This run uses the ASAP7 PDK with modified .lib files. The gates' delay, capacitance and power values were changed, so the results differ from those of the original ASAP7. The other PDK files (.lef, .gds, wire RC) are unchanged.

`src/rtl/lock_keypad_ctrl.sv`:
```
// Keypad password lock: collects 4 BCD digits, compares on enter, drives unlock/alarm timers.
// Optional LOCK_CHANGE_PW_EN adds a CHANGE state (key 12 in OPEN) and a writable password register.
module lock_keypad_ctrl #(
  parameter logic [15:0] PASSWORD       = 16'h1234,
  parameter int          MAX_WRONG      = 3,
  parameter int          UNLOCK_CYCLES  = 250_000_000,
  parameter int          LOCKOUT_CYCLES = 500_000_000
) (
  input  logic       clk,
  input  logic       rst_n,
  input  logic       key_valid,
  input  logic [3:0] key_code,
  output logic [3:0] Seg_1,
  output logic [3:0] Seg_2,
  output logic [3:0] Seg_3,
  output logic [3:0] Seg_4,
  output logic [3:0] count_Wrong,
  output logic       unlock,
  output logic       alarm
);
  localparam logic [3:0]  BLANK        = 4'hF;
  localparam logic [3:0]  K_BSP        = 4'd10;
  localparam logic [3:0]  K_ENT        = 4'd11;
  localparam logic [3:0]  MAX_W        = 4'(MAX_WRONG);
  localparam logic [31:0] UNLOCK_LOAD  = 32'(UNLOCK_CYCLES - 1);
  localparam logic [31:0] LOCKOUT_LOAD = 32'(LOCKOUT_CYCLES - 1);

`ifdef LOCK_CHANGE_PW_EN
  localparam logic [3:0] K_CHG = 4'd12;
  typedef enum logic [1:0] {ENTRY, OPEN, LOCKOUT, CHANGE} state_t;
`else
  typedef enum logic [1:0] {ENTRY, OPEN, LOCKOUT} state_t;
`endif

  state_t          state_q, state_d;
  logic [2:0]      idx_q, idx_d;
  // seg_q[3] is digit 1, so the packed vector lines up with the password nibbles
  logic [3:0][3:0] seg_q, seg_d;
  logic [3:0]      cnt_q, cnt_d, cnt_inc;
  logic            unlock_q, unlock_d, alarm_q, alarm_d;
  logic [31:0]     timer_q, timer_d;
  logic [15:0]     pw;
  logic            is_digit, is_bsp, is_ent, timer_zero, editing;

`ifdef LOCK_CHANGE_PW_EN
  logic [15:0] pw_q, pw_d;
  logic        is_chg;
  assign pw     = pw_q;
  assign is_chg = key_valid && (key_code == K_CHG);
  assign editing = (state_q == ENTRY) || (state_q == CHANGE);
`else
  assign pw      = PASSWORD;
  assign editing = (state_q == ENTRY);
`endif

  assign is_digit   = key_valid && (key_code <= 4'd9);
  assign is_bsp     = key_valid && (key_code == K_BSP);
  assign is_ent     = key_valid && (key_code == K_ENT);
  assign timer_zero = (timer_q == '0);
  assign cnt_inc    = cnt_q + 4'd1;

  always_comb begin
    state_d  = state_q;
    idx_d    = idx_q;
    seg_d    = seg_q;
    cnt_d    = cnt_q;
    unlock_d = unlock_q;
    alarm_d  = alarm_q;
    timer_d  = timer_q;
`ifdef LOCK_CHANGE_PW_EN
    pw_d     = pw_q;
`endif
    // Digit/backspace editing is shared by ENTRY and CHANGE
    if (editing) begin
      if (is_digit && idx_q < 3'd4) begin
        seg_d[2'(3'd3 - idx_q)] = key_code;
        idx_d = idx_q + 3'd1;
      end else if (is_bsp && idx_q != 3'd0) begin
        seg_d[2'(3'd4 - idx_q)] = BLANK;
        idx_d = idx_q - 3'd1;
      end
    end
    case (state_q)
      ENTRY: begin
        if (is_ent && idx_q == 3'd4) begin
          seg_d = {4{BLANK}};
          idx_d = 3'd0;
          if (seg_q == pw) begin
            cnt_d    = 4'd0;
            unlock_d = 1'b1;
            timer_d  = UNLOCK_LOAD;
            state_d  = OPEN;
          end else begin
            cnt_d = cnt_inc;
            if (cnt_inc == MAX_W) begin
              alarm_d = 1'b1;
              timer_d = LOCKOUT_LOAD;
              state_d = LOCKOUT;
            end
          end
        end
      end
      OPEN: begin
        // Expiry outranks any key arriving in the same cycle
        if (timer_zero || is_ent) begin
          unlock_d = 1'b0;
          state_d  = ENTRY;
`ifdef LOCK_CHANGE_PW_EN
        end else if (is_chg) begin
          unlock_d = 1'b0;
          state_d  = CHANGE;
`endif
        end else begin
          timer_d = timer_q - 32'd1;
        end
      end
      LOCKOUT: begin
        if (timer_zero) begin
          cnt_d   = 4'd0;
          alarm_d = 1'b0;
          state_d = ENTRY;
        end else begin
          timer_d = timer_q - 32'd1;
        end
      end
`ifdef LOCK_CHANGE_PW_EN
      CHANGE: begin
        if (is_ent && idx_q == 3'd4) begin
          pw_d    = seg_q;
          seg_d   = {4{BLANK}};
          idx_d   = 3'd0;
          state_d = ENTRY;
        end
      end
`endif
      default: state_d = ENTRY;
    endcase
  end

  always_ff @(posedge clk or negedge rst_n) begin
    if (!rst_n) begin
      state_q  <= ENTRY;
      idx_q    <= 3'd0;
      seg_q    <= {4{BLANK}};
      cnt_q    <= 4'd0;
      unlock_q <= 1'b0;
      alarm_q  <= 1'b0;
      timer_q  <= 32'd0;
`ifdef LOCK_CHANGE_PW_EN
      pw_q     <= PASSWORD;
`endif
    end else begin
      state_q  <= state_d;
      idx_q    <= idx_d;
      seg_q    <= seg_d;
      cnt_q    <= cnt_d;
      unlock_q <= unlock_d;
      alarm_q  <= alarm_d;
      timer_q  <= timer_d;
`ifdef LOCK_CHANGE_PW_EN
      pw_q     <= pw_d;
`endif
    end
  end

  assign Seg_1       = seg_q[3];
  assign Seg_2       = seg_q[2];
  assign Seg_3       = seg_q[1];
  assign Seg_4       = seg_q[0];
  assign count_Wrong = cnt_q;
  assign unlock      = unlock_q;
  assign alarm       = alarm_q;
endmodule
```
`config.mk`:
```
export PLATFORM = asap7
export DESIGN_NAME = lock_keypad_ctrl
export DESIGN_NICKNAME = d
export VERILOG_FILES = /design/src/rtl/lock_keypad_ctrl.sv
export SDC_FILE = /design/constraint.sdc
export NUM_CORES = 1
export LEC_CHECK = 0
export BC_NLDM_LIB_FILES = /design/modified/asap7sc7p5t_AO_RVT_FF_nldm_211120.lib /design/modified/asap7sc7p5t_INVBUF_RVT_FF_nldm_220122.lib /design/modified/asap7sc7p5t_OA_RVT_FF_nldm_211120.lib /design/modified/asap7sc7p5t_SIMPLE_RVT_FF_nldm_211120.lib /design/modified/asap7sc7p5t_SEQ_RVT_FF_nldm_220123.lib
export BUFFER_PORTS_ARGS = -buffer_cell BUFx4_ASAP7_75t_R
export CORE_UTILIZATION = 45
export CORNER = BC
export CTS_BUF_LIST = BUFx2_ASAP7_75t_R
export DETAILED_ROUTE_END_ITERATION = 12
export PLACE_DENSITY = 0.62
export SYNTH_ARGS = -nofsm -noshare
export SYNTH_HDL_FRONTEND = slang
export SYNTH_SLANG_ARGS = --single-unit
```
`constraint.sdc`:
```
# times in ps, capacitances in fF
create_clock -name clk -period 296 [get_ports clk]
set_input_delay 14.8 -clock clk [delete_from_list [all_inputs] [get_ports clk]]
set_output_delay 14.8 -clock clk [all_outputs]
set_load 1 [all_outputs]
```
`asap7_excerpts/config.mk`:
```
# From asap7/config.mk (excerpt)
# A value set with ?= is a default, which the design's own settings replace.
export DONT_USE_CELLS          = *x1p*_ASAP7* *xp*_ASAP7*
export DONT_USE_CELLS          += SDF* ICG*
export IO_PLACER_H             ?= M4
export IO_PLACER_V             ?= M5
export MIN_ROUTING_LAYER       ?= M2
export MIN_CLK_ROUTING_LAYER   ?= M4
export MAX_ROUTING_LAYER       ?= M7
```
`asap7_excerpts/tech.lef`:
```
# From asap7/lef/asap7_tech_1x_201209.lef (excerpt)
LAYER M2
  TYPE ROUTING ;
  DIRECTION HORIZONTAL ;
  WIDTH 0.018 ;
  PITCH 0.045 0.036 ;
END M2
LAYER M3
  TYPE ROUTING ;
  DIRECTION VERTICAL ;
  PITCH 0.036 ;
  WIDTH 0.018 ;
END M3
LAYER M4
  TYPE ROUTING ;
  DIRECTION HORIZONTAL ;
  PITCH 0.048 ;
  WIDTH 0.024 ;
END M4
LAYER M5
  TYPE ROUTING ;
  DIRECTION VERTICAL ;
  PITCH 0.048 ;
  WIDTH 0.024 ;
END M5
LAYER M6
  TYPE ROUTING ;
  DIRECTION HORIZONTAL ;
  PITCH 0.064 ;
  WIDTH 0.032 ;
END M6
LAYER M7
  TYPE ROUTING ;
  DIRECTION VERTICAL ;
  PITCH 0.064 ;
  WIDTH 0.032 ;
  TYPE ROUTING ;
  DIRECTION VERTICAL ;
END M7
# From asap7/lef/asap7sc7p5t_28_R_1x_220121a.lef (excerpt)
SITE asap7sc7p5t
  CLASS CORE ;
  SIZE 0.054 BY 0.270 ;
END asap7sc7p5t
```
`asap7_excerpts/setRC.tcl`:
```
# From asap7/setRC.tcl (excerpt)
# kohm/um and fF/um, for estimates until the routed wires are extracted.
set_layer_rc -layer M2 -resistance 4.62311E-02 -capacitance 1.84542E-01
set_layer_rc -layer M3 -resistance 3.63251E-02 -capacitance 1.53955E-01
set_layer_rc -layer M4 -resistance 2.03083E-02 -capacitance 1.89434E-01
set_layer_rc -layer M5 -resistance 1.93005E-02 -capacitance 1.71593E-01
set_layer_rc -layer M6 -resistance 1.18619E-02 -capacitance 1.76146E-01
set_layer_rc -layer M7 -resistance 1.25311E-02 -capacitance 1.47030E-01
set_wire_rc -signal -resistance 3.23151E-02 -capacitance 1.73323E-01
set_wire_rc -clock -resistance 5.13971E-02 -capacitance 1.44549E-01
```
`asap7_excerpts/modified/cells.lib`:
```
/* modified .lib (not the original values) */
/* Excerpt of the modified library that the flow read. Cells: for some kinds of gate, the type with
   the most total area after synthesis of the first run. Some cells of the worst setup path after
   layout of the first run are included. Some of that path's arcs have their delay table, with only
   the index points near the path's slews and loads. Where several tables fit an arc's edges, the
   slowest sets its delay; tables that set no delay on this path are left out. The other tables are
   samples, cut to their first index points. All files have the units and conditions of the first.
   Other cells, attributes and tables are omitted. */
/* /design/modified/asap7sc7p5t_AO_RVT_FF_nldm_211120.lib (modified) */
library (asap7sc7p5t_AO_RVT_FF_nldm_211120) {
  delay_model : table_lookup;
  capacitive_load_unit (1,ff);
  leakage_power_unit : "1pW";
  time_unit : "1ps";
  voltage_unit : "1V";
  input_threshold_pct_fall : 50;
  input_threshold_pct_rise : 50;
  nom_voltage : 0.77;
  output_threshold_pct_fall : 50;
  output_threshold_pct_rise : 50;
  slew_lower_threshold_pct_fall : 10;
  slew_lower_threshold_pct_rise : 10;
  slew_upper_threshold_pct_fall : 90;
  slew_upper_threshold_pct_rise : 90;
  lu_table_template (delay_template_7x7_x1) {
    variable_1 : input_net_transition;
    variable_2 : total_output_net_capacitance;
  }
  power_lut_template (power_template_7x7_x1) {
    variable_1 : input_transition_time;
    variable_2 : total_output_net_capacitance;
  }
  cell (AO211x2_ASAP7_75t_R) {
    area : 0.23328;
    pin (Y) {
      direction : output;
      function : "(A1 * A2) + (B) + (C)";
      max_capacitance : 92.16;
      timing () {
        related_pin : "A1";
        timing_sense : positive_unate;
        timing_type : combinational;
        cell_rise (delay_template_7x7_x1) {
          index_1 ("20, 40");
          index_2 ("1.44, 2.88, 5.76, 11.52");
          values ( \
            "17.7021, 19.6152, 22.8605, 28.6342", \
            "21.3537, 23.2898, 26.5613, 32.3529" \
          );
        }
      }
    }
    pin (A1) {
      direction : input;
      capacitance : 1.28876;
    }
    pin (A2) {
      direction : input;
      capacitance : 1.22122;
    }
    pin (B) {
      direction : input;
      capacitance : 1.16588;
    }
    pin (C) {
      direction : input;
      capacitance : 1.21784;
    }
  }
  cell (AO21x1_ASAP7_75t_R) {
    area : 0.08748;
    leakage_power () {
      value : 41.8277;
    }
    pin (Y) {
      direction : output;
      function : "(A1 * A2) + (B)";
      max_capacitance : 46.08;
      internal_power () {
        related_pin : "B";
        when : "(!A1 * !A2)";
        rise_power (power_template_7x7_x1) {
          index_1 ("5, 10, 20");
          index_2 ("0.72, 1.44, 2.88");
          values ( \
            "0.133282, 0.139553, 0.14499", \
            "0.126883, 0.132042, 0.13767", \
            "0.123136, 0.127813, 0.133756" \
          );
        }
      }
    }
    pin (A1) {
      direction : input;
      capacitance : 0.79981;
    }
    pin (A2) {
      direction : input;
      capacitance : 0.818083;
    }
    pin (B) {
      direction : input;
      capacitance : 0.818457;
    }
  }
  cell (AOI211x1_ASAP7_75t_R) {
    area : 0.17496;
    pin (Y) {
      direction : output;
      function : "(!A1 * !B * !C) + (!A2 * !B * !C)";
      max_capacitance : 46.08;
      timing () {
        related_pin : "A1";
        timing_sense : negative_unate;
        timing_type : combinational;
        cell_fall (delay_template_7x7_x1) {
          index_1 ("10, 20");
          index_2 ("1.44, 2.88, 5.76");
          values ( \
            "10.7515, 14.9455, 23.1588", \
            "12.1369, 16.3158, 24.5899" \
          );
        }
      }
    }
    pin (A1) {
      direction : input;
      capacitance : 1.18134;
    }
    pin (A2) {
      direction : input;
      capacitance : 1.28613;
    }
    pin (B) {
      direction : input;
      capacitance : 1.25784;
    }
    pin (C) {
      direction : input;
      capacitance : 1.36699;
    }
  }
  cell (AOI21x1_ASAP7_75t_R) {
    area : 0.11664;
    pin (Y) {
      direction : output;
      function : "(!A1 * !B) + (!A2 * !B)";
      max_capacitance : 23.04;
      timing () {
        related_pin : "B";
        timing_sense : negative_unate;
        timing_type : combinational;
        when : "(A1 * !A2)";
        cell_rise (delay_template_7x7_x1) {
          index_1 ("10, 20");
          index_2 ("0.36, 0.72");
          values ( \
            "5.71552, 6.42166", \
            "7.183, 8.12545" \
          );
        }
      }
    }
    pin (A1) {
      direction : input;
      capacitance : 1.59933;
    }
    pin (A2) {
      direction : input;
      capacitance : 1.4058;
    }
    pin (B) {
      direction : input;
      capacitance : 1.60169;
    }
  }
}
/* /design/modified/asap7sc7p5t_INVBUF_RVT_FF_nldm_220122.lib (modified) */
library (asap7sc7p5t_INVBUF_RVT_FF_nldm_211120) {
  lu_table_template (delay_template_7x7_x1) {
    variable_1 : input_net_transition;
    variable_2 : total_output_net_capacitance;
  }
  cell (BUFx2_ASAP7_75t_R) {
    area : 0.0729;
    leakage_power () {
      value : 66.1037;
    }
    pin (Y) {
      direction : output;
      function : "A";
      max_capacitance : 92.16;
    }
    pin (A) {
      direction : input;
      capacitance : 0.634746;
    }
  }
  cell (BUFx6f_ASAP7_75t_R) {
    area : 0.1458;
    pin (Y) {
      direction : output;
      function : "A";
      max_capacitance : 184.32;
      timing () {
        related_pin : "A";
        timing_sense : positive_unate;
        timing_type : combinational;
        cell_fall (delay_template_7x7_x1) {
          index_1 ("10, 20, 40");
          index_2 ("23.04, 46.08, 92.16");
          values ( \
            "19.4335, 27.3833, 43.0601", \
            "22.0542, 30.025, 45.7036", \
            "26.1268, 34.1255, 49.8017" \
          );
        }
      }
    }
    pin (A) {
      direction : input;
      capacitance : 1.46648;
    }
  }
  cell (INVx1_ASAP7_75t_R) {
    area : 0.04374;
    leakage_power () {
      value : 17.2866;
    }
    pin (Y) {
      direction : output;
      function : "!A";
      max_capacitance : 46.08;
      timing () {
        related_pin : "A";
        timing_sense : negative_unate;
        timing_type : combinational;
        cell_rise (delay_template_7x7_x1) {
          index_1 ("5, 10");
          index_2 ("0.72, 1.44, 2.88");
          values ( \
            "4.06697, 5.61338, 8.64149", \
            "5.22433, 6.9302, 9.94468" \
          );
        }
      }
    }
    pin (A) {
      direction : input;
      capacitance : 0.676879;
    }
  }
}
/* /design/modified/asap7sc7p5t_OA_RVT_FF_nldm_211120.lib (modified) */
library (asap7sc7p5t_OA_RVT_FF_nldm_211120) {
  lu_table_template (delay_template_7x7_x1) {
    variable_1 : input_net_transition;
    variable_2 : total_output_net_capacitance;
  }
  cell (OA21x2_ASAP7_75t_R) {
    area : 0.10206;
    leakage_power () {
      value : 101.818;
    }
    pin (Y) {
      direction : output;
      function : "(A1 * B) + (A2 * B)";
      max_capacitance : 92.16;
      timing () {
        related_pin : "A1";
        timing_sense : positive_unate;
        timing_type : combinational;
        cell_rise (delay_template_7x7_x1) {
          index_1 ("5, 10, 20");
          index_2 ("1.44, 2.88");
          values ( \
            "12.1507, 14.1166", \
            "13.286, 15.2525", \
            "15.4628, 17.409" \
          );
        }
      }
    }
    pin (A1) {
      direction : input;
      capacitance : 0.60599;
    }
    pin (A2) {
      direction : input;
      capacitance : 0.63552;
    }
    pin (B) {
      direction : input;
      capacitance : 0.623595;
    }
  }
}
/* /design/modified/asap7sc7p5t_SIMPLE_RVT_FF_nldm_211120.lib (modified) */
library (asap7sc7p5t_SIMPLE_RVT_FF_nldm_250407) {
  lu_table_template (delay_template_7x7) {
    variable_1 : input_net_transition;
    variable_2 : total_output_net_capacitance;
  }
  power_lut_template (power_template_7x7) {
    variable_1 : input_transition_time;
    variable_2 : total_output_net_capacitance;
  }
  cell (AND3x2_ASAP7_75t_R) {
    area : 0.10206;
    pin (Y) {
      direction : output;
      function : "(A * B * C)";
      max_capacitance : 92.16;
      timing () {
        related_pin : "A";
        timing_sense : positive_unate;
        timing_type : combinational;
        cell_rise (delay_template_7x7) {
          index_1 ("20, 40");
          index_2 ("5.76, 11.52");
          values ( \
            "38.5812, 48.8694", \
            "44.1646, 54.5341" \
          );
        }
      }
    }
    pin (A) {
      direction : input;
      capacitance : 0.752245;
    }
    pin (B) {
      direction : input;
      capacitance : 0.704185;
    }
    pin (C) {
      direction : input;
      capacitance : 0.742346;
    }
  }
  cell (AND4x1_ASAP7_75t_R) {
    area : 0.10206;
    cell_leakage_power : 53.5471;
    leakage_power () {
      value : 53.5471;
    }
    pin (Y) {
      direction : output;
      function : "(A * B * C * D)";
      max_capacitance : 46.08;
      internal_power () {
        related_pin : "D";
        rise_power (power_template_7x7) {
          index_1 ("5, 10");
          index_2 ("0.72, 1.44");
          values ( \
            "0.426479, 0.434558", \
            "0.415518, 0.423442" \
          );
        }
      }
    }
    pin (A) {
      direction : input;
      capacitance : 0.756228;
    }
    pin (B) {
      direction : input;
      capacitance : 0.705938;
    }
    pin (C) {
      direction : input;
      capacitance : 0.703928;
    }
    pin (D) {
      direction : input;
      capacitance : 0.724564;
    }
  }
  cell (AND4x2_ASAP7_75t_R) {
    area : 0.11664;
    pin (Y) {
      direction : output;
      function : "(A * B * C * D)";
      max_capacitance : 92.16;
      timing () {
        related_pin : "A";
        timing_sense : positive_unate;
        timing_type : combinational;
        cell_rise (delay_template_7x7) {
          index_1 ("20, 40, 80");
          index_2 ("5.76, 11.52, 23.04");
          values ( \
            "44.2101, 55.1499, 74.7731", \
            "50.229, 61.1911, 80.8229", \
            "58.525, 69.6843, 89.5823" \
          );
        }
      }
    }
    pin (A) {
      direction : input;
      capacitance : 0.755375;
    }
    pin (B) {
      direction : input;
      capacitance : 0.705688;
    }
    pin (C) {
      direction : input;
      capacitance : 0.703072;
    }
    pin (D) {
      direction : input;
      capacitance : 0.723463;
    }
  }
  cell (NAND2x1_ASAP7_75t_R) {
    area : 0.08748;
    cell_leakage_power : 59.1485;
    leakage_power () {
      value : 59.1485;
    }
    pin (Y) {
      direction : output;
      function : "(!A) + (!B)";
      max_capacitance : 46.08;
      timing () {
        related_pin : "A";
        timing_sense : negative_unate;
        timing_type : combinational;
        cell_rise (delay_template_7x7) {
          index_1 ("5, 10");
          index_2 ("0.72, 1.44, 2.88");
          values ( \
            "7.13454, 8.97662, 12.5574", \
            "8.64246, 10.4955, 14.1007" \
          );
        }
      }
    }
    pin (A) {
      direction : input;
      capacitance : 1.24083;
    }
    pin (B) {
      direction : input;
      capacitance : 1.24263;
    }
  }
  cell (NOR2x1_ASAP7_75t_R) {
    area : 0.08748;
    cell_leakage_power : 32.5698;
    leakage_power () {
      value : 32.5698;
    }
    pin (Y) {
      direction : output;
      function : "(!A * !B)";
      max_capacitance : 46.08;
      timing () {
        related_pin : "A";
        timing_sense : negative_unate;
        timing_type : combinational;
        cell_rise (delay_template_7x7) {
          index_1 ("5, 10");
          index_2 ("0.72, 1.44");
          values ( \
            "6.45256, 8.24906", \
            "7.61158, 9.46542" \
          );
        }
      }
    }
    pin (A) {
      direction : input;
      capacitance : 1.1657;
    }
    pin (B) {
      direction : input;
      capacitance : 1.18148;
    }
  }
  cell (OR3x1_ASAP7_75t_R) {
    area : 0.08748;
    cell_leakage_power : 61.8857;
    leakage_power () {
      value : 61.8857;
    }
    pin (Y) {
      direction : output;
      function : "(A) + (B) + (C)";
      max_capacitance : 46.08;
      timing () {
        related_pin : "A";
        timing_sense : positive_unate;
        timing_type : combinational;
        cell_rise (delay_template_7x7) {
          index_1 ("5, 10, 20");
          index_2 ("0.72, 1.44, 2.88");
          values ( \
            "11.2836, 13.6347, 18.0414", \
            "12.8732, 15.2272, 19.6423", \
            "15.0444, 17.4323, 21.9079" \
          );
        }
      }
    }
    pin (A) {
      direction : input;
      capacitance : 0.705991;
    }
    pin (B) {
      direction : input;
      capacitance : 0.662242;
    }
    pin (C) {
      direction : input;
      capacitance : 0.697969;
    }
  }
  cell (TIEHIx1_ASAP7_75t_R) {
    area : 0.04374;
    cell_leakage_power : 0.44972;
    leakage_power () {
      value : 0.44972;
    }
    pin (H) {
      direction : output;
      function : "1";
    }
  }
  cell (XOR2x2_ASAP7_75t_R) {
    area : 0.16038;
    cell_leakage_power : 72.5512;
    leakage_power () {
      value : 72.5512;
    }
    pin (Y) {
      direction : output;
      function : "(A * !B) + (!A * B)";
      max_capacitance : 92.16;
      timing () {
        related_pin : "A";
        timing_sense : non_unate;
        timing_type : combinational;
        cell_rise (delay_template_7x7) {
          index_1 ("5, 10, 20");
          index_2 ("1.44, 2.88, 5.76");
          values ( \
            "28.1651, 31.3172, 36.6832", \
            "29.9542, 33.1114, 38.4762", \
            "33.0656, 36.2255, 41.5937" \
          );
        }
      }
    }
    pin (A) {
      direction : input;
      capacitance : 1.19499;
    }
    pin (B) {
      direction : input;
      capacitance : 1.29809;
    }
  }
}
/* /design/modified/asap7sc7p5t_SEQ_RVT_FF_nldm_220123.lib (modified) */
library (asap7sc7p5t_SEQ_RVT_FF_nldm_220123) {
  lu_table_template (delay_template_7x7) {
    variable_1 : input_net_transition;
    variable_2 : total_output_net_capacitance;
  }
  power_lut_template (passive_power_template_7x1) {
    variable_1 : input_transition_time;
  }
  cell (DFFASRHQNx1_ASAP7_75t_R) {
    area : 0.37908;
    leakage_power () {
      value : 184.951;
    }
    pin (QN) {
      direction : output;
      function : "IQN";
      max_capacitance : 46.08;
      timing () {
        related_pin : "CLK";
        timing_sense : non_unate;
        timing_type : rising_edge;
        cell_rise (delay_template_7x7) {
          index_1 ("10, 20");
          index_2 ("2.88, 5.76");
          values ( \
            "34.44, 41.4068", \
            "36.3896, 43.3585" \
          );
        }
      }
    }
    pin (CLK) {
      direction : input;
      capacitance : 0.457868;
      internal_power () {
        when : "(!D * !RESETN * !SETN * !QN)";
        rise_power (passive_power_template_7x1) {
          index_1 ("5, 10, 20");
          values ( \
            "0.578685, 0.570312, 0.562202" \
          );
        }
      }
    }
    pin (D) {
      direction : input;
      capacitance : 0.56732;
    }
    pin (RESETN) {
      direction : input;
      capacitance : 0.730647;
    }
    pin (SETN) {
      direction : input;
      capacitance : 1.05966;
    }
    ff (IQN,IQNN) {
      clear : "!SETN";
      clocked_on : "CLK";
      next_state : "!D";
      preset : "!RESETN";
    }
  }
}
```
The following results are with the modified .lib, not the original.
The excerpt's cells in the synthesized netlist of the first run.
Instances and area: DFFASRHQNx1 (count 59, total area 22.366 um^2); AO21x1 (count 38, total area 3.324 um^2); AND4x1 (count 25, total area 2.552 um^2); OA21x2 (count 25, total area 2.552 um^2); AOI21x1 (count 20, total area 2.333 um^2); NAND2x1 (count 25, total area 2.187 um^2); INVx1 (count 45, total area 1.968 um^2); BUFx2 (count 14, total area 1.021 um^2); XOR2x2 (count 4, total area 0.642 um^2); NOR2x1 (count 6, total area 0.525 um^2); AO211x2 (count 2, total area 0.467 um^2); OR3x1 (count 4, total area 0.350 um^2); AND4x2 (count 2, total area 0.233 um^2); AOI211x1 (count 1, total area 0.175 um^2); AND3x2 (count 1, total area 0.102 um^2); TIEHIx1 (count 1, total area 0.044 um^2); types not in the excerpt (19) (count 107, total area 12.466 um^2); all cells (count 379, total area 53.304 um^2).

Slew, load and delay along the final worst setup path of the first run. Extracted parasitics: loads include the wires, and delays are computed at the effective capacitance, not at the whole load.

Kind: flip-flop to flip-flop. Launch clock arrival: 38.3 ps.

Arc by arc: DFFASRHQNx1 (timing arc CLK->QN, edges rise->rise, input wire delay 0.0 ps, input slew 18.5 ps, fanout 6, load capacitance 5.49 fF, cell delay 42.2 ps, output arrival 80.5 ps); AND3x2 (timing arc A->Y, edges rise->rise, input wire delay 0.6 ps, input slew 31.3 ps, fanout 8, load capacitance 6.97 fF, cell delay 43.6 ps, output arrival 124.6 ps); AND4x2 (timing arc A->Y, edges rise->rise, input wire delay 0.9 ps, input slew 33.8 ps, fanout 6, load capacitance 6.93 fF, cell delay 49.9 ps, output arrival 175.5 ps); AO211x2 (timing arc A1->Y, edges rise->rise, input wire delay 1.4 ps, input slew 36.8 ps, fanout 3, load capacitance 3.53 fF, cell delay 23.3 ps, output arrival 200.2 ps); AOI211x1 (timing arc A1->Y, edges rise->fall, input wire delay 0.3 ps, input slew 11.6 ps, fanout 1, load capacitance 1.52 fF, cell delay 11.2 ps, output arrival 211.7 ps); BUFx6f (timing arc A->Y, edges fall->fall, input wire delay 0.1 ps, input slew 16.5 ps, fanout 35, load capacitance 37.12 fF, cell delay 21.3 ps, output arrival 233.1 ps); AND5x1 (timing arc C->Y, edges fall->fall, input wire delay 10.8 ps, input slew 46.7 ps, fanout 1, load capacitance 1.84 fF, cell delay 36.2 ps, output arrival 280.2 ps); AOI21x1 (timing arc B->Y, edges fall->rise, input wire delay 0.2 ps, input slew 16.0 ps, fanout 1, load capacitance 0.61 fF, cell delay 7.2 ps, output arrival 287.6 ps).

Arrival time: 287.6 ps. Data required time: 324.6 ps. Slack: 37.0 ps.

The following results are with the modified .lib, not the original.
==> results by group, run 1 <==
Critical path
  – R2R depth: 7
  – Worst Path Required: around 320 ps
  – Reg2Reg Launch Point: timer_q[0]
  – R2r setup slk: roughly 37 ps
  – Worst endpoint data arrival time: around 290 ps
  – Crit path to: timer_q[27]
  – Setup crit end kind: flip-flop
  – Max FO, Critical Path: 35
  – R2r endpoint: timer_q[27]
  – Crit path from: timer_q[0]
  – Worst setup path category: reg -> reg
  – CP Launch Type: flip-flop

Floorplanning
  – Die Wd: between 10 and 15 µm
  – Die Y: between 10 and 15 µm
  – Total Die Area: approximately 170 µm²
  – Row cnt: 40
  – Total core area: roughly 120 µm²
  – Initial Util: 45.5%
  – I/O Pins: 29

CTS
  – Reg clk slew, reported paths: roughly 18 ps
  – H-tree level count: 3
  – Maximum clock path buffer count: 2
  – CTS buffer count: 9
  – Clock latency on the worst-skew pair: 39 ps
  – CTS resizes: 0
  – Clock root cell: BUFx2
  – CTS tree: built
  – CTS sink cnt: 59

STA
  – Setup-failing EPs final: 0
  – Final Critical Period: between 200 and 300 ps
  – Fin. max-slew vios: 0
  – Setup TNS Final: 0 ps
  – Headroom to the max-slew limit: between 60% and 70%
  – Worst-Margin Slew: around 110 ps
  – Max Fclk: between 3000 and 4000 MHz
  – RSZ-0062 raised after global routing: false
  – Hold Fails Final Rpt: 0
  – Clock Skew: around 3.2 ps
  – Final period utilization: 87.5%

Place
  – Gp weighted congestion: 0.544
  – Hpwl dp: between 700 and 800 µm
  – Inst Count DP: roughly 530
  – Port buffer count: 28

Pwr
  – Sw Share: 34.9%
  – Peak supply drop: 9.46 mV
  – Psw: 685 µW
  – Int Pwr: ~1300 µW
  – LEAKAGE: approximately 0.026 µW
  – Clock power share: under 10%
  – Comb pwr share: 40.7%
  – Power per cell area: 32,000 nW/µm²
  – Sequential Power Share: between 40% and 50%

GRT
  – Vias in the first global route: 3,454
  – Global-route wire length before repair: approximately 1700 µm
  – Global route overflow: 0
  – GRT Overall Usage: around 8%
  – Largest net degree at the start of global routing: 60

Layout
  – Area Growth Syn to Fin: 15.0%
  – Nets: around 470
  – Core Util, Final: approximately 52%
  – Layout cell share with drive strength beyond 1: approximately 22%
  – Fin cells: approximately 550
  – Inserted Diodes: 0

Yosys
  – #FFs+latches synth: approximately 60
  – Seq/Total Area, Yosys: a little over two fifths
  – Top_reg_cell synth: DFFASRHQNx1
  – Syn_area_per_cell: roughly 0.14 µm²
  – Mapped cell area: about 53 µm²
  – Synth Instances: approximately 380
  – Synth unique cells: 35
  – Synth Warn #: 1
  – Asr flop ratio synth: between 90% and 100%

Drt
  – Vias: 4,030
  – Initial DRT Pass Iterations: 2
  – Number of remaining DRC errors: 0
  – Post-DRT Antenna Nets: 0
  – Avg WL per Cell: 1.98 µm
  – Iter 0 DRT Violations: around 110
  – Vias per cell: approximately 7.3
  – Drt total wl: around 1100 µm

Hold path
  – Class of the worst hold path: in -> async

Status
  – Status: finished, final reports clean

Job
  – Max-cap violations: 0
-- what timing repair did --
action | in CTS | in global routing
endpoints found under the hold margin | 33 | 1
setup buffers | 0 | 0
setup endpoints to repair | 0 | 0
hold buffers | 1 | 1
-- state kept, by name, summed over array words and instances (netlist names), 2 cells and up --
name         cells
count_Wrong      4
Seg_1            4
Seg_3            4
timer_q         32
idx_q            3
Seg_2            4
Seg_4            4
state_q          2
-- routing by layer --
layer  global-route usage [%]  vias up  wire (µm)
M1                          -     1479          -
M2                       21.5     2316        454
M3                       14.6      202        516
M4                       2.37       33         88
M5                       2.12        0         26
M6                          0        0          0
M7                          0        -          0
-- critical path: stages, from the launching register on --
cell         delay, ps
DFFASRHQNx1         42
AND3x2              44
AND4x2              50
AO211x2             23
AOI211x1            11
BUFx6f              21
AND5x1              36
AOI21x1              7
-- layout by cell type, fill, tap and decap left out, drive strengths merged --
cell type	synthesis	final
NAND3	1	1
NOR2	6	6
AO22	1	1
NAND2	25	25
BUF	17	42
AOI21	20	20
OAI21	12	12
XOR2	4	4
OA211	4	4
OR3	4	4
AND2	15	15
AO31	2	2
OR2	1	1
AND5	10	10
INV	45	52
AND4	27	27
OA22	2	2
TIEHI	1	59
AOI22	16	16
OAI22	8	8
AND3	29	29
AOI211	1	1
XNOR2	1	1
OR4	1	1
AO211	2	2
AO21	38	38
AO32	1	1
OA21	25	25
DFFASRHQN	59	59
NOR3	1	1
-- layout make-up --
cell class                 instances  area [µm²]
clock buffer                       9       0.656
multi-input combinational        257        27.6
sequential                        59        22.4
clock inverter                     7       0.408
timing repair buffer              33        3.32
tap                               80        2.33
inverter                          45        1.97
tie                               59        2.58
fill                             653        55.9
-- metrics by stage --
| stage | hold slack, ps | cell area (µm²) | setup WS [ps] | total power [µW] |
|---|---|---|---|---|
| final | 1.05 | 61.3 | 37.0 | 1960 |
| after global routing | 0.812 | 61.3 | 28.9 | 2020 |
| after CTS | 0.770 | 61.2 | 42.7 | 1960 |
| after detailed placement | 28.9 | 60.1 | 44.8 | 1780 |
| after global placement | 29.4 | 60.1 | 46.8 | 1780 |
| after floorplan | -3.77 | 55.8 | 67.3 | 1610 |
-- cell usage after synthesis (all sizes together) (8+ instances only) --
cell	instances	share of area, %
AND2	15	2.6
AND3	29	4.8
AND4	27	5.2
AND5	10	2.5
AO21	38	6.2
AOI21	20	4.4
AOI22	16	4.4
BUF	17	2.4
DFFASRHQN	59	42
INV	45	3.7
NAND2	25	4.1
OA21	25	4.8
OAI21	12	2.6
OAI22	8	2.2
-- cell families (layout without fill, tap and decap cells) --
group                     Yosys count  in the layout  share of synthesized area (%)
other                               1             59                         0.0821
and+or+nand+nor                   120            120                           21.8
xor gates and xnor gates            5              5                           1.50
DFF                                59             59                           42.0
buffers and inverters              62             94                           6.10
AOI/OAI and AO/OA                 132            132                           28.6
-- worst min-delay path by stage --
stage                      startpoint     endpoint  slack (ps)  cells past startpoint
after floorplan                 rst_n     Seg_1[0]          -4                      0
after detailed placement     Seg_3[0]     Seg_3[0]          29                      1
after global routing            rst_n  timer_q[21]         0.8                      2
final                           rst_n  timer_q[21]           1                      2
after CTS                 key_code[3]     Seg_1[3]         0.8                      3
after global placement       Seg_3[0]     Seg_3[0]          29                      1
-- power groups by stage --
| stage | Combinational, µW | Sequential [µW] | Clock (µW) |
|---|---|---|---|
| 2_1_floorplan | 668 | 938 | 0 |
| 3_3_place_gp | 794 | 981 | 0 |
| 3_5_place_dp | 798 | 982 | 0 |
| 4_1_cts | 798 | 968 | 197 |
| 5_1_grt | 829 | 978 | 208 |
| 6_report | 797 | 969 | 194 |
Power figures use the tool's default switching activity.
==> inputs of run 2 (changes only) <==
CORE_UTILIZATION = 60   (was 45)
PLACE_DENSITY = 0.79   (was 0.62)
The following results are with the modified .lib, not the original.
==> run 2 against run 1 <==
Compared with the run above:
- largest cell class unchanged
- first-iteration DRC count shrank 20%
- clock power grew 6%
- sequential share of layout area grew 0.24 points
- power grew 0.44%
- highest routed layer unchanged
- cell count shrank 2.6%
- setup slack lost 3.9 ps
- combinational power is essentially flat
- count of clock-buffer cells in the layout is the same
- routed wire length shrank 7.6%
- cell area shrank 0.67%
- sequential power is essentially flat
- core utilization grew 18 points
==> results by group, run 2 (same netlist as run 1, synthesis figures left out) <==
Floorplanning
  – Initial Util: slightly above 60%
  – Die Wd: 11.4 µm
  – Total Die Area: about 130 µm²
  – I/O Pins: 29
  – Row cnt: 34
  – Total core area: roughly 86 µm²
  – Die Y: between 10 and 15 µm

STA
  – Headroom to the max-slew limit: roughly two thirds
  – Max Fclk: roughly 3800 MHz
  – Worst-Margin Slew: ~110 ps
  – Hold Slack: 0.362 ps
  – RSZ-0062 raised after global routing: false
  – Setup-failing EPs final: 0
  – Final period utilization: 88.8%
  – Fin. max-slew vios: 0
  – Clock Skew: about 3.6 ps
  – Hold Fails Final Rpt: 0
  – Setup TNS Final: 0 ps
  – Final Critical Period: between 200 and 300 ps

Drt
  – Vias per cell: slightly above 7
  – Iter 0 DRT Violations: 86
  – Vias: approximately 3,900
  – Number of remaining DRC errors: 0
  – Avg WL per Cell: ~1.9 µm
  – Initial DRT Pass Iterations: 4
  – Post-DRT Antenna Nets: 0
  – Drt total wl: between 1000 and 1500 µm

CTS
  – CTS tree: built
  – CTS resizes: 0
  – CTS sink cnt: between 50 and 60
  – Clock root cell: BUFx2
  – Maximum clock path buffer count: 2
  – H-tree level count: 3
  – CTS buffer count: 9
  – Setup bufs post-CTS: 0
  – Clock latency on the worst-skew pair: 40 ps
  – Reg clk slew, reported paths: 20 ps

Critical path
  – R2R depth: 7
  – Setup crit end kind: flip-flop
  – CP max stage cell: AND4x2
  – WP depth: 7
  – CP Launch Type: flip-flop
  – Worst setup path category: reg -> reg
  – Worst Path Required: 325 ps
  – R2r endpoint: timer_q[10]
  – Crit path from: timer_q[0]
  – Crit path to: timer_q[10]
  – Worst-path cell chain: AND3x2, AND4x2, AO211x2, AOI211x1, BUFx6f, OA211x2, AOI21x1
  – Buffers and inverters on the worst path: 1
  – Max FO, Critical Path: 34
  – Reg2Reg Launch Point: timer_q[0]
  – Largest stage delay, worst path: about 50 ps
  – R2r setup slk: 33 ps
  – Worst path top cell family by delay: simple AND/OR/NAND/NOR gates
  – Worst endpoint data arrival time: a little under 300 ps

Pwr
  – Int Pwr: 1280 µW
  – Sw Share: between 30% and 40%
  – Clock power share: roughly a tenth
  – Peak supply drop: 7.48 mV
  – Sequential Power Share: 49.1%
  – Psw: 689 µW
  – Power per cell area: 32,300 nW/µm²
  – Comb pwr share: about 40%
  – LEAKAGE: approximately 0.026 µW

Hold path
  – Class of the worst hold path: in -> async

Place
  – Hpwl dp: ~720 µm
  – Gp weighted congestion: between 0.5 and 0.6
  – Port buffer count: 28

GRT
  – Largest net degree at the start of global routing: 60
  – Vias in the first global route: between 3,000 and 4,000
  – GRT Overall Usage: under 10%
  – Global-route wire length before repair: between 1500 and 2000 µm
  – Global route overflow: 0

Layout
  – Commonest cells after routing, fill and taps aside: DFFASRHQNx1 (59), TIEHIx1 (59), INVx1 (47)
  – Fillers: about 470
  – Area Growth Syn to Fin: 14.2%
  – Nets: around 470
  – Reg with most FFs: timer_q
  – Layout cell share with drive strength beyond 1: between 20% and 30%
  – Max reg flops: 32
  – Inserted Diodes: 0

Status
  – Status: finished, final reports clean

Job
  – Max-cap violations: 0
run 2: cell types whose count changed in the layout (fill, tap and decap cells not counted):
cell	change
BUFx2	-1
INVx1	-2
INVx4	+2
BUFx3	-1
INVx2	+1
INVx3	-2
INVx5	+1
run 2: layout make-up:
cell class | count | area, µm² | area share (%)
clock inverters | 7 | 0.510 | 0.838
multi-input cells | 257 | 27.6 | 45.4
clock buffers | 9 | 0.656 | 1.08
flip-flops and latches | 59 | 22.4 | 36.7
tie cells | 59 | 2.58 | 4.24
inverters | 45 | 1.97 | 3.23
repair buffers | 31 | 3.16 | 5.20
well taps | 68 | 1.98 | 3.26
run 2: per-stage QoR:
| step | power [µW] | setup slack, ps | util [%] | cell area (µm²) | std cells |
|---|---|---|---|---|---|
| 2_1_floorplan | 1610 | 67.3 | - | 55.8 | 437 |
| 6_report | 1970 | 33.1 | 70.6 | 60.9 | 535 |
| 3_3_place_gp | 1770 | 44.7 | 69.1 | 59.6 | 518 |
| 3_5_place_dp | 1770 | 41.5 | 69.1 | 59.6 | 518 |
| 4_1_cts | 1970 | 37.8 | 70.6 | 60.9 | 535 |
| 5_1_grt | 2010 | 31.0 | 70.6 | 60.9 | 535 |
run 2: what timing repair did:
action,4_1_cts,5_1_grt
hold buffers,1,0
endpoints found under the setup margin,0,0
hold endpoints to repair,24,0
run 2: how the worst min path moves through the flow:
| stage | depth (start not counted) | end | startpoint |
|---|---|---|---|
| finish | 2 | idx_q[2] | rst_n |
| global route | 3 | Seg_3[3] | key_code[3] |
| CTS | 3 | Seg_3[3] | key_code[3] |
| global placement | 1 | Seg_3[1] | Seg_3[1] |
| detailed placement | 1 | Seg_3[1] | Seg_3[1] |
| floorplan | 0 | Seg_1[0] | rst_n |
run 2: worst reg2reg max path, stage by stage (launching register included):
cell and delay [ps]:
DFFASRHQNx1 42, AND3x2 44, AND4x2 51, AO211x2 25, AOI211x1 16, BUFx6f 23, OA211x2 44, AOI21x1 6
run 2: routing by layer:
| layer | vias up | routed length (µm) | GRT usage [%] |
|---|---|---|---|
| M1 | 1475 | - | - |
| M2 | 2136 | 350 | 20.8 |
| M3 | 231 | 537 | 20.0 |
| M4 | 33 | 83 | 2.10 |
| M5 | 0 | 31 | 3.42 |
| M6 | 0 | 0 | 0 |
| M7 | - | 0 | 0 |
run 2: power groups by stage:
stage | sequential, µW | clock (µW) | combinational (µW)
2_1_floorplan | 938 | 0 | 668
3_3_place_gp | 980 | 0 | 786
3_5_place_dp | 982 | 0 | 792
4_1_cts | 966 | 207 | 794
5_1_grt | 977 | 215 | 823
6_report | 967 | 206 | 795
==> inputs of run 3 (changes only) <==
BUFFER_PORTS_ARGS = unset   (was -buffer_cell BUFx4_ASAP7_75t_R)
CTS_BUF_LIST = BUFx8_ASAP7_75t_R   (was BUFx2_ASAP7_75t_R)
CTS_CLUSTER_DIAMETER = 50   (was unset)
DONT_BUFFER_PORTS = 1   (was unset)
PLACE_DENSITY = 0.76   (was 0.79)
The following results are with the modified .lib, not the original.
==> run 3 against run 2 <==
Compared with the run above:
- via count up 0.39%
- combinational power down 14%
- cell area is 2.1% lower
- worst hold slack improved by 0.93 ps
- power increased by 5.0%
- critical path depth did not move
- core utilization shrank 1.5 points
- highest routed layer unchanged
==> results by group, run 3 (same netlist as run 1, synthesis figures left out) <==
Status
  – Status: finished, final reports clean

STA
  – Setup-failing EPs final: 0
  – Clock Skew: approximately 3.1 ps
  – RSZ-0062 raised after global routing: false
  – Worst setup margin: roughly 35 ps
  – Headroom to the max-slew limit: a little over two fifths
  – Hold Fails Final Rpt: 0
  – Worst-Margin Slew: 179 ps
  – Fin. max-slew vios: 0
  – Setup TNS Final: 0 ps
  – Final Critical Period: 261 ps
  – Max Fclk: around 3800 MHz
  – Final period utilization: roughly nine tenths

Critical path
  – R2r endpoint: timer_q[8]
  – Max FO, Critical Path: 15
  – Worst Path Required: 319 ps
  – Worst endpoint data arrival time: 284 ps
  – R2R depth: 7
  – CP Launch Type: flip-flop
  – Setup crit end kind: flip-flop
  – R2r setup slk: 35 ps
  – Worst setup path category: reg -> reg
  – Crit path from: timer_q[18]
  – Reg2Reg Launch Point: timer_q[18]

CTS
  – CTS sink cnt: 59
  – H-tree level count: 3
  – CTS tree: built
  – Clock latency on the worst-skew pair: 35 ps
  – CTS buffer count: 9
  – Maximum clock path buffer count: 2
  – Reg clk slew, reported paths: between 10 and 15 ps
  – Setup bufs post-CTS: 0
  – Clock root cell: BUFx8
  – CTS resizes: 0
  – Hold-fix buffers, CTS: 5

GRT
  – M4 Usage GRT: under 10%
  – Grt peak-use layer: M2
  – Vias in the first global route: 3,431
  – Global-route wire length before repair: about 1700 µm
  – Global route overflow: 0
  – GRT M3 Usage: 19.8%
  – GRT Overall Usage: around a tenth
  – GR Util M2: between 20% and 30%
  – Largest net degree at the start of global routing: 60

Layout
  – Area of the multi-input gates: ~28 µm²
  – Commonest cells after routing, fill and taps aside: DFFASRHQNx1 (59), TIEHIx1 (59), INVx1 (45)
  – Post-route cell area: 59.6 µm²
  – Core Util, Final: approximately 69%
  – Reg area: roughly 22 µm²
  – Nets: roughly 450
  – Layout cell share with drive strength beyond 1: ~19%
  – Reg with most FFs: timer_q
  – Fillers: approximately 450
  – Area Growth Syn to Fin: 11.8%
  – Max reg flops: 32
  – Inserted Diodes: 0

Pwr
  – Peak supply drop: ~8.9 mV
  – Tot Pwr: between 2000 and 2500 µW
  – Power per cell area: about 35,000 nW/µm²
  – LEAKAGE: ~0.024 µW

Floorplanning
  – Die Y: around 11 µm
  – Row cnt: 34
  – Initial Util: 61.8%
  – I/O Pins: 29
  – Die Wd: ~11 µm
  – Total Die Area: around 130 µm²
  – Total core area: approximately 86 µm²

Place
  – Hpwl dp: around 740 µm
  – Gp weighted congestion: between 0.5 and 0.6
  – Placed cell area: 57.0 µm²
  – Pre-CTS setup slack: just under 40 ps
  – Port buffer count: 0

Drt
  – Vias: 3,890
  – Post-DRT Antenna Nets: 0
  – Vias per cell: between 7 and 8
  – Number of remaining DRC errors: 0
  – Avg WL per Cell: between 2 and 2.5 µm
  – Iter 0 DRT Violations: 81
  – Drt total wl: 1040 µm
  – Initial DRT Pass Iterations: 4

Job
  – Max-cap violations: 0

Hold path
  – Class of the worst hold path: in -> reg
  – End of the worst hold path: Seg_3[3]
  – Hold Path Cell Cnt: 3
  – HP Start: key_code[3]
## run 3: per-stage QoR
step | hold WS, ps | cells
final | 1.30 | 514
after global routing | 2.40 | 514
after CTS | 2.05 | 514
after detailed placement | 2.49 | 493
after global placement | 3.05 | 493
after floorplan | -3.77 | 437
## run 3: final cells by class
type / instances / area share [%]
tie: 59 / 4.33
tap: 68 / 3.33
inverter: 45 / 3.30
clock inverter: 6 / 0.808
timing repair buffer: 10 / 1.35
multi-input combinational: 257 / 46.4
clock buffer: 10 / 2.94
sequential: 59 / 37.5
## run 3: worst max path at each step
stage | to | depth (start not counted)
2_1_floorplan | timer_q[24] | 7
3_3_place_gp | timer_q[8] | 7
3_5_place_dp | timer_q[8] | 7
4_1_cts | timer_q[12] | 7
5_1_grt | timer_q[21] | 7
6_report | timer_q[8] | 7
## run 3: worst max-delay path, cell delays in order, from the launching register on
cell,delay [ps]
DFFASRHQNx1,39
AND4x2,47
AND4x1,48
AO211x2,22
AOI211x1,33
BUFx3,34
OA21x2,15
OAI22x1,8
## run 3: power breakdown
part	internal [µW]	total (µW)	switching, µW
Clock	285	411	126
Sequential	792	977	185
Combinational	296	680	383
Total	1370	2070	694
## run 3: per-layer routing
layer	part of all wire (%)	routed length, µm
M7	0	0
M2	35	360
M4	11	115
M5	2.3	24
M6	0	0
M3	52	537
